File: src/rtl/operand_stage.sv
// Decode-to-execute operand stage: register file, operand forwarding,
// immediate select and the ID/EX pipeline register feeding the ALU.
module operand_stage #(
    parameter int unsigned DATA_W  = 16,
    parameter int unsigned REG_CNT = 8,
    parameter int unsigned ADDR_W  = 3
) (
    input  logic              clk,
    input  logic              rst,
    input  logic              in_valid,
    input  logic [ADDR_W-1:0] rs1,
    input  logic [ADDR_W-1:0] rs2,
    input  logic [ADDR_W-1:0] rd_in,
    input  logic [DATA_W-1:0] imm,
    input  logic              use_imm,
    input  logic [3:0]        alu_op_in,
    input  logic              reg_we_in,
    input  logic              stall,
    input  logic              flush,
    input  logic              fwd_ex_en,
    input  logic [ADDR_W-1:0] fwd_ex_addr,
    input  logic [DATA_W-1:0] fwd_ex_data,
    input  logic              wb_en,
    input  logic [ADDR_W-1:0] wb_addr,
    input  logic [DATA_W-1:0] wb_data,
    output logic [DATA_W-1:0] a_out,
    output logic [DATA_W-1:0] b_out,
    output logic [3:0]        alu_op_out,
    output logic [ADDR_W-1:0] rd_out,
    output logic              reg_we_out,
    output logic              ex_valid
);

    logic [DATA_W-1:0] regs_q [REG_CNT];
    logic [DATA_W-1:0] regs_d [REG_CNT];

    logic [DATA_W-1:0] op_a_c;
    logic [DATA_W-1:0] op_b_c;
    logic [DATA_W-1:0] rs2_val_c;

    logic [DATA_W-1:0] a_q,      a_d;
    logic [DATA_W-1:0] b_q,      b_d;
    logic [3:0]        alu_op_q, alu_op_d;
    logic [ADDR_W-1:0] rd_q,     rd_d;
    logic              reg_we_q, reg_we_d;
    logic              valid_q,  valid_d;

    // Source resolution: zero register, then EX forward, then WB bypass, then file.
    function automatic logic [DATA_W-1:0] resolve(
        input logic [ADDR_W-1:0] rs,
        input logic [DATA_W-1:0] rf_val,
        input logic              ex_en,
        input logic [ADDR_W-1:0] ex_addr,
        input logic [DATA_W-1:0] ex_data,
        input logic              w_en,
        input logic [ADDR_W-1:0] w_addr,
        input logic [DATA_W-1:0] w_data
    );
        logic [DATA_W-1:0] val;
        if (rs == '0) begin
            val = '0;
        end else if (ex_en && (ex_addr == rs)) begin
            val = ex_data;
        end else if (w_en && (w_addr == rs)) begin
            val = w_data;
        end else begin
            val = rf_val;
        end
        return val;
    endfunction

    // Register file next state; R0 is pinned to zero.
    always_comb begin
        regs_d = regs_q;
        if (wb_en && (wb_addr != '0)) begin
            regs_d[wb_addr] = wb_data;
        end
        regs_d[0] = '0;
    end

    // Register file storage; writeback proceeds regardless of stall/flush.
    always_ff @(posedge clk) begin
        if (rst) begin
            regs_q <= '{default: '0};
        end else begin
            regs_q <= regs_d;
        end
    end

    // Operand A/B selection with forwarding and immediate mux.
    always_comb begin
        op_a_c    = resolve(rs1, regs_q[rs1], fwd_ex_en, fwd_ex_addr, fwd_ex_data,
                            wb_en, wb_addr, wb_data);
        rs2_val_c = resolve(rs2, regs_q[rs2], fwd_ex_en, fwd_ex_addr, fwd_ex_data,
                            wb_en, wb_addr, wb_data);
        op_b_c    = use_imm ? imm : rs2_val_c;
    end

    // ID/EX next state: flush clears, stall holds, otherwise load.
    always_comb begin
        a_d      = a_q;
        b_d      = b_q;
        alu_op_d = alu_op_q;
        rd_d     = rd_q;
        reg_we_d = reg_we_q;
        valid_d  = valid_q;
        if (flush) begin
            a_d      = '0;
            b_d      = '0;
            alu_op_d = '0;
            rd_d     = '0;
            reg_we_d = 1'b0;
            valid_d  = 1'b0;
        end else if (!stall) begin
            a_d      = op_a_c;
            b_d      = op_b_c;
            alu_op_d = alu_op_in;
            rd_d     = rd_in;
            reg_we_d = in_valid & reg_we_in;
            valid_d  = in_valid;
        end
    end

    // ID/EX pipeline register.
    always_ff @(posedge clk) begin
        if (rst) begin
            a_q      <= '0;
            b_q      <= '0;
            alu_op_q <= '0;
            rd_q     <= '0;
            reg_we_q <= 1'b0;
            valid_q  <= 1'b0;
        end else begin
            a_q      <= a_d;
            b_q      <= b_d;
            alu_op_q <= alu_op_d;
            rd_q     <= rd_d;
            reg_we_q <= reg_we_d;
            valid_q  <= valid_d;
        end
    end

    assign a_out      = a_q;
    assign b_out      = b_q;
    assign alu_op_out = alu_op_q;
    assign rd_out     = rd_q;
    assign reg_we_out = reg_we_q;
    assign ex_valid   = valid_q;

endmodule

File: config.mk
export PLATFORM = asap7
export DESIGN_NAME = operand_stage
export DESIGN_NICKNAME = d
export VERILOG_FILES = /design/src/rtl/operand_stage.sv
export SDC_FILE = /design/constraint.sdc
export NUM_CORES = 1
export LEC_CHECK = 0
export BUFFER_PORTS_ARGS = -buffer_cell BUFx3_ASAP7_75t_R
export CAP_MARGIN = 20
export CORE_AREA = 1 1 16.2 31.5
export CORNER = BC
export DETAILED_ROUTE_END_ITERATION = 10
export DIE_AREA = 0 0 17.2 32.5
export PLACE_DENSITY = 0.46
export SYNTH_ARGS = -nofsm -noshare
export SYNTH_HDL_FRONTEND = slang
export SYNTH_SLANG_ARGS = --single-unit
File: constraint.sdc
# times in ps, capacitances in fF
create_clock -name clk -period 280 [get_ports clk]
set_clock_uncertainty 10 [all_clocks]
set_input_delay 56 -clock clk [delete_from_list [all_inputs] [get_ports clk]]
set_output_delay 56 -clock clk [all_outputs]
set_load 2 [all_outputs]
==> impl_metrics.yaml, run 1 <==
status:
  outcome: "finished, final reports clean"
die:
  coreArea_um2: 459
  row_count: 112
  die_w_um: 17.2
  io_pins: 117
  dieArea_um2: 559
  die_h_um: 32.5
  initial_utilization_pct: 29.8
clock_network:
  cts.sinks: 153
  insertion_delay_ps: 64
  clockBufferDepth: 2
  h-tree-depth: 4
  tritoncts: "built"
  postCtsSetupRepairBufs: 0
  cts_root_buf: "BUFx8"
  cts_resized: 0
  cts_inserted_buffers: 17
  cts_hold_buffers: 0
  clkTransAtPathRegs_ps: 11
routing:
  drtIter0Drc: 371
  drtPass1Iterations: 4
  dr_total_vias: 11100
  ant_nets: 0
  post_drt_wl_per_cell_um: 2.71
  m2_length_mm: 1.47
  vias_per_cell: 7.70
  drc_errors: 0
  m3_length_mm: 2.07
  routed_wirelength_mm: 3.92
  wl_m4_um: 269
final_layout:
  drive_gt1_share_pct: 45.7
  layout.cells.non_filler: 1445
  fillers: 2256
  antenna_cells: 0
  nNetsFinal: 1284
  syn_to_final_growth_pct: 15.8
synthesis:
  async_flop_share_pct: 0
  ys_top_cells_by_count: "232 x OA211x2, 212 x NAND2x1, 153 x DFFHQNx1"
  synthCells: 1132
  yosys_warnings: 1
  ys_ff_latch: 153
  netlist_area_um2: 137
  yosysSeqAreaShare_pct: 32.7
  synth.avg_cell_area_um2: 0.121
  yosysUniqueCellTypes: 28
  synth_area_leader_cell: "DFFHQNx1"
  synth_most_common_cell: "OA211x2"
  synthTopCellsByArea: "DFFHQNx1 33%, OA211x2 20%, NAND2x1 14%"
  synth_fp_nets: 1208
  synth_top_area_share_pct: 32.7
  synth_ff_type: "DFFHQNx1"
sta:
  hold_viol: 0
  rsz0062_at_grt: "no"
  setup-violations-final: 0
  max_slew_margin_pct: 64.8
  fin_crit_sh_pct: 71.6
  report.final.slew_viol_count: 0
  finalCriticalPeriod_ps: 200
  fmax_mhz: 4990
  worst_slew_pin_slew_ps: 113
  tns_ps: 0
worst_setup_path:
  critPathMaxFanout: 10
  critPathMaxStageDelay_ps: 37
  cp.arrival_ps: 244
  required_ps: 323
  critPathLaunchType: "input pin"
  crit_chain: "BUFx3, OR2x2, AO221x1, BUFx3, OA33x2, AO221x1, OA211x2"
  endpoint_kind: "register"
  crit_type: "input pin to register"
  critPathSlowestCell: "AO221x1"
power:
  pwr_density_cell_nw_per_um2: 16000
  p_leak_uw: 0.106
  power_uw: 2530
  peakVddDrop_mv: 7.62
placement:
  place_inst: 1413
  dpl.hpwl_mm: 2.87
  gp_congestion: 0.592
  io_buffers: 116
hold_path:
  worstHoldPathType: "input pin to register"
grt:
  grtUsageTotal_pct: 8.29
  grt_start_max_net_pins: 66
  gr-total-overflow: 0
  grt_pass1_vias: 9722
  grt_pass1_wl_mm: 5.78
run:
  drv_cap: 0
cell usage in the layout (no fill, tap or decap), types with 6 or more instances in the layout:
cell,Yosys,final
OA33x2,32,32
NAND2x1,212,212
BUFx3,11,148
AND3x1,49,49
OA21x2,48,48
BUFx6f,4,19
BUFx16f,0,16
INVx1,121,120
OR3x1,37,37
XNOR2x2,6,6
OA211x2,232,232
DFFHQNx1,153,153
AO221x1,34,34
AO21x1,49,49
INVx3,1,6
OR2x2,27,27
stage by stage:
stage	hold WS, ps	setup slack, ps	util, %	instance area (um2)
finish	10.3	79.5	34.5	158
global route	7.02	78.5	34.5	158
CTS	6.48	81.9	34.5	158
detailed placement	41.3	21.6	32.7	150
global placement	41.3	23.6	32.7	150
floorplan	45.5	51.4	-	137
final cells by class:
type | count | area [um2] | area share (%)
Timing Repair Buffer | 167 | 15.7 | 9.93
Inverter | 122 | 5.38 | 3.40
Tap cell | 224 | 6.53 | 4.13
Sequential cell | 153 | 44.6 | 28.2
Multi-Input combinational cell | 747 | 77.9 | 49.2
Clock inverter | 6 | 0.467 | 0.295
Clock buffer | 26 | 7.63 | 4.82
critical path: cells and delay by family:
kind | cells | cell delay (ps)
compound gates | 4 | 117
buf+inv | 2 | 44
simple gates | 1 | 18
worst paths after layout:
path | startpoint | to | slack [ps] | cells past startpoint
worst max register to register | regs_q[71] | b_out[7] | 107 | 5
worst max-delay path | wb_addr[2] | b_out[7] | 80 | 7
worst min register to register | ex_valid | ex_valid | 42 | 2
worst min-delay path | wb_data[6] | regs_q[102] | 10 | 2
registers in the layout (all words and copies together), names as in the netlist:
name        cells
alu_op_out      4
b_out          16
regs_q        112
a_out          16
reg_we_out      1
ex_valid        1
rd_out          3
metal layers:
metal | part of all wire [%] | track usage, % | vias up
M1 | - | - | 4217
M2 | 37 | 17.6 | 6217
M3 | 53 | 18.0 | 596
M4 | 6.9 | 1.86 | 82
M5 | 2.7 | 2.46 | 4
M6 | 0.026 | 0.0112 | 4
M7 | 0.13 | 0.0493 | -
power by group:
group / internal [uW] / switching [uW] / total (uW) / leakage, uW
registers: 870 / 23.5 / 893 / 0.0251
logic: 231 / 217 / 449 / 0.0726
clock network: 793 / 397 / 1190 / 0.00797
total: 1890 / 638 / 2530 / 0.106
kinds of logic (layout without fill, tap and decap cells):
logic type,Yosys count,after routing,share of synthesized area [%]
buffers and inverters,232,321,10.3
xor gates and xnor gates,11,11,1.29
AOI/OAI and AO/OA,396,396,33.7
DFF,153,153,32.7
and+or+nand+nor,340,340,22.1
No activity file was read; power rests on OpenSTA's default activity.
==> run 2: changes to the inputs <==
Clock period 280 ps to 200 ps, I/O delays scaled along.
==> run 2 against run 1 <==
  * Global-route usage increased by 0.59 points
  * Non-clock buffer count increased by 85
  * Register-to-register slack got worse by 81 ps
  * Power increased by 47%
  * Critical path depth decreased by 5
  * Combinational power increased by 55%
  * Final cell count increased by 5.9%
  * Hold slack got worse by 6.9 ps
  * Count of clock-buffer cells in the layout decreased by 1
  * Wire length increased by 6.9%
==> impl_metrics.yaml, run 2 (synthesized netlist as in run 1, its figures left out) <==
status:
  outcome: "finished, final reports clean"
clock_network:
  tritoncts: "built"
  cts_root_buf: "BUFx8"
  insertion_delay_ps: 64
  cts_inserted_buffers: 17
  clockBufferDepth: 2
  postCtsSetupRepairBufs: 0
  cts.sinks: 153
  clkTransAtPathRegs_ps: 11
  h-tree-depth: 4
sta:
  report.final.slew_viol_count: 0
  finalCriticalPeriod_ps: 176
  setup-violations-final: 0
  fmax_mhz: 5680
  hold_viol: 0
  rsz0062_at_grt: "no"
  worst_slew_pin_slew_ps: 54.1
  setup_slack_ps: 23.9
  max_slew_margin_pct: 83.1
  tns_ps: 0
  fin_crit_sh_pct: 88.0
placement:
  dpl.hpwl_mm: 3.17
  place_inst: 1473
  pre_cts_ws_ps: -24.9
  gp_congestion: 0.570
  io_buffers: 116
die:
  row_count: 112
  die_w_um: 17.2
  die_h_um: 32.5
  initial_utilization_pct: 29.8
  dieArea_um2: 559
  io_pins: 117
  coreArea_um2: 459
power:
  seqPwrFrac_pct: 33.7
  p_comb_share_pct: 18.8
  power_uw: 3710
  peakVddDrop_mv: 9.96
  p_leak_uw: 0.116
  clkPwrFrac_pct: 47.5
  pwr_density_cell_nw_per_um2: 22100
  switchingPower_uw: 942
  p_int_uw: 2770
  switching_share_pct: 25.4
grt:
  gr-total-overflow: 0
  grt_pass1_wl_mm: 6.15
  grt_start_max_net_pins: 42
  grt.m2_usage_pct: 18.7
  grtUsageTotal_pct: 8.88
  m4_usage_pct: 1.95
  grt_pass1_vias: 10200
  grt.busiest_layer: "M3"
  m3_usage_pct: 19.6
final_layout:
  final_core_util_pct: 36.7
  layout_common_cells: "232 x OA211x2, 212 x NAND2x1, 168 x BUFx3"
  nNetsFinal: 1369
  largest-register: "regs_q"
  multi_input_area_um2: 77.9
  layout.cells.non_filler: 1530
  final_common_cell: "OA211x2"
  seq_area_um2: 44.6
  largest_reg_flops: 112
  fillers: 2258
  antenna_cells: 0
  syn_to_final_growth_pct: 23.1
  drive_gt1_share_pct: 49.2
hold_path:
  min_to: "b_out[9]"
  worstHoldPathType: "input pin to register"
  hold_depth: 3
  min-delay-start: "fwd_ex_data[9]"
worst_setup_path:
  required_ps: 150
  crit_family: "flip-flops"
  crit_chain: "INVx1, BUFx3"
  critPathMaxStageDelay_ps: 35
  cp.arrival_ps: 126
  critPathLaunchType: "register"
  crit_buf_inv: 2
  worstReg2RegEnd: "b_out[2]"
  crit_type: "register to primary output"
  reg2reg_depth: 5
  critPathMaxFanout: 3
  r2r_slack_ps: 26
  endpoint_kind: "primary output"
  critPathSlowestCell: "DFFHQNx1"
  reg2reg_from: "regs_q[66]"
routing:
  drtPass1Iterations: 5
  ant_nets: 0
  dr_total_vias: 11500
  vias_per_cell: 7.50
  post_drt_wl_per_cell_um: 2.74
  drtIter0Drc: 327
  drc_errors: 0
  routed_wirelength_mm: 4.19
run:
  drv_cap: 0
[run 2: changes by cell type in the layout (fill, tap and decap cells not counted), sizes merged]
cell | before | now
BUF | 193 | 277
INV | 128 | 129
[run 2: routing by layer]
metal / routed length [um] / up-vias
M6: 0 / 0
M5: 121 / 2
M3: 2220 / 632
M7: 0 / -
M4: 274 / 75
M2: 1570 / 6377
M1: - / 4387
[run 2: how the worst max path moves through the flow]
| stage | from | cells past startpoint | slack [ps] | endpoint |
|---|---|---|---|---|
| 2_1_floorplan | wb_addr[2] | 8 | -9 | b_out[4] |
| 3_3_place_gp | rs2[0] | 7 | -25 | b_out[7] |
| 5_1_grt | a_out[9] | 2 | 17 | a_out[9] |
| 3_5_place_dp | rs2[0] | 7 | -25 | b_out[2] |
| 4_1_cts | a_out[9] | 2 | 20 | a_out[9] |
| 6_report | a_out[9] | 2 | 24 | a_out[9] |
[run 2: power by group through the flow]
stage	combinational, uW	clock [uW]	sequential [uW]
4_1_cts	697	1780	1250
6_report	698	1760	1250
2_1_floorplan	487	0	1280
5_1_grt	727	1820	1250
3_3_place_gp	683	0	1280
3_5_place_dp	683	0	1280
[run 2: layout make-up]
cell class / count / share of cell area (%)
inverters: 122 / 3.20
flip-flops and latches: 153 / 26.5
repair buffers: 252 / 14.9
well taps: 224 / 3.88
clock buffers: 25 / 4.73
multi-input cells: 747 / 46.3
clock inverters: 7 / 0.399
[run 2: timing repair]
item | in CTS | in global routing
gates resized for setup | 0 | 0
endpoints found under the hold margin | 119 | 3
hold buffers | 22 | 3
[run 2: tightest hold or removal path, delay by kind of cell]
family | cells | cell delay [ps]
AO/OA/AOI/OAI | 2 | 36
buffers and inverters | 1 | 11
[run 2: metrics by stage]
step	hold WS (ps)	area, um2
final	3.37	168
after global routing	0.124	168
after CTS	0.0891	168
after detailed placement	41.3	158
after global placement	41.5	158
after floorplan	41.1	137
==> run 3: changes to the inputs <==
Settings changed: ABC_AREA set to 1, CORE_AREA 1 1 16.2 31.5 to 1 1 17.2 33.4, DIE_AREA 0 0 17.2 32.5 to 0 0 18.2 34.4.
==> run 3 against run 2 <==
  * Area after synthesis up 13%
  * Synthesized cell count up 17%
  * Combinational power up 9.0%
  * Core utilization up 0.10 points
  * Sequential share of layout area down 3.1 points
  * Wire length down 0.72%
  * Sequential power about the same
  * Power down 2.5%
  * Final cell count up 19%
  * Register-to-register slack better by 18 ps
  * Critical path depth unchanged
==> impl_metrics.yaml, run 3 <==
worst_setup_path:
  r2r_slack_ps: 44
  crit_type: "register to primary output"
  critPathMaxFanout: 2
  endpoint_kind: "primary output"
  critPathLaunchType: "register"
  required_ps: 150
  cp.arrival_ps: 126
synthesis:
  synth_ff_type: "DFFHQNx1"
  synth_area_leader_cell: "DFFHQNx1"
  synthTopCellsByArea: "DFFHQNx1 29%, OAI21x1 13%, NAND2x1 12%"
  synth_most_common_cell: "NAND2x1"
  ys_ff_latch: 153
  yosysUniqueCellTypes: 27
  yosysSeqAreaShare_pct: 29.0
  synth_fp_nets: 1406
  synth.avg_cell_area_um2: 0.116
  synth_top_area_share_pct: 29.0
  ys_top_cells_by_count: "219 x NAND2x1, 179 x INVx1, 171 x OAI21x1"
  netlist_area_um2: 154
  synthCells: 1330
  async_flop_share_pct: 0
  yosys_warnings: 1
final_layout:
  antenna_cells: 0
  final_common_cell: "NAND2x1"
  syn_to_final_growth_pct: 23.9
  largest_reg_flops: 112
  largest-register: "regs_q"
  final_core_util_pct: 36.8
  layout_common_cells: "219 x NAND2x1, 182 x BUFx3, 178 x INVx1"
  drive_gt1_share_pct: 35.7
  fillers: 2624
  nNetsFinal: 1653
sta:
  max_slew_margin_pct: 72.7
  fin_crit_sh_pct: 87.8
  setup-violations-final: 0
  rsz0062_at_grt: "no"
  hold_viol: 0
  fmax_mhz: 5690
  setup_slack_ps: 24.3
  finalCriticalPeriod_ps: 176
  worst_slew_pin_slew_ps: 87.4
  report.final.slew_viol_count: 0
die:
  row_count: 119
  dieArea_um2: 626
  initial_utilization_pct: 29.7
  coreArea_um2: 519
  io_pins: 117
  die_w_um: 18.2
  die_h_um: 34.4
placement:
  io_buffers: 116
  pre_cts_ws_ps: -4.65
  dpl.hpwl_mm: 3.29
  gp_congestion: 0.564
clock_network:
  postCtsSetupRepairBufs: 0
  cts.sinks: 153
  cts_root_buf: "BUFx8"
  cts_hold_buffers: 91
  h-tree-depth: 4
  tritoncts: "built"
  cts_inserted_buffers: 17
  clkTransAtPathRegs_ps: 11
  insertion_delay_ps: 63
  cts_resized: 0
  clockBufferDepth: 2
power:
  p_leak_uw: 0.124
  peakVddDrop_mv: 9.36
  pwr_density_cell_nw_per_um2: 19000
routing:
  vias_per_cell: 6.41
  drtIter0Drc: 109
  dr_total_vias: 11700
  drtPass1Iterations: 4
  routed_wirelength_mm: 4.16
  ant_nets: 0
  post_drt_wl_per_cell_um: 2.28
  drc_errors: 0
grt:
  gr-total-overflow: 0
  grtUsageTotal_pct: 8.12
  grt_start_max_net_pins: 41
  grt_pass1_wl_mm: 6.29
  grt_pass1_vias: 11000
run:
  drv_cap: 0
status:
  outcome: "finished, final reports clean"
hold_path:
  worstHoldPathType: "input pin to register"
run 3: path summary, 6_finish.rpt:
| kind | to | from | cells past startpoint |
|---|---|---|---|
| worst max-delay path | a_out[6] | a_out[6] | 2 |
| worst min-delay path | reg_we_out | reg_we_in | 4 |
| worst max register to register | b_out[15] | regs_q[95] | 8 |
| worst min register to register | a_out[4] | a_out[4] | 3 |
run 3: area by class of cell:
class	instances	area, um2	share of cell area (%)
Clock buffer	23	6.88	3.61
Clock inverter	8	1.27	0.665
Sequential cell	153	44.6	23.4
Tap cell	238	6.94	3.64
Multi-Input combinational cell	890	92.1	48.3
Timing Repair Buffer	327	30.4	16.0
Inverter	188	8.44	4.43
run 3: cell families after synthesis:
group / count (synthesis) / share of synthesized area, %
AOI/OAI and AO/OA: 477 / 35.5
xor gates and xnor gates: 8 / 0.862
buffers and inverters: 287 / 11.2
DFF: 153 / 29.0
and+or+nand+nor: 405 / 23.5
run 3: layer usage:
| layer | wire [um] | vias to the layer above | GRT usage, % |
|---|---|---|---|
| M3 | 2190 | 427 | 17.5 |
| M5 | 116 | 2 | 2.30 |
| M7 | 6 | - | 0.0971 |
| M1 | - | 4821 | - |
| M2 | 1610 | 6384 | 17.9 |
| M6 | 0 | 2 | 0 |
| M4 | 238 | 67 | 1.52 |
run 3: power breakdown:
part           total (uW)  internal [uW]  switching (uW)
registers            1250           1220            31.9
logic                 761            337             424
clock network        1610           1020             590
run 3: metrics by stage:
stage	power, uW	setup TNS [ps]	area [um2]	instances	hold WS [ps]
finish	3620	0	191	1827	4.61
global route	3710	0	191	1827	1.01
CTS	3650	0	191	1827	0.642
detailed placement	2010	-73.9	176	1705	35.1
global placement	2010	-91.1	176	1705	35.2
floorplan	1810	0	154	1330	34.1
run 3: worst max-delay path, stage by stage, from the launching register on:
cell and delay, ps:
DFFHQNx1 35, INVx1 12, BUFx3 17
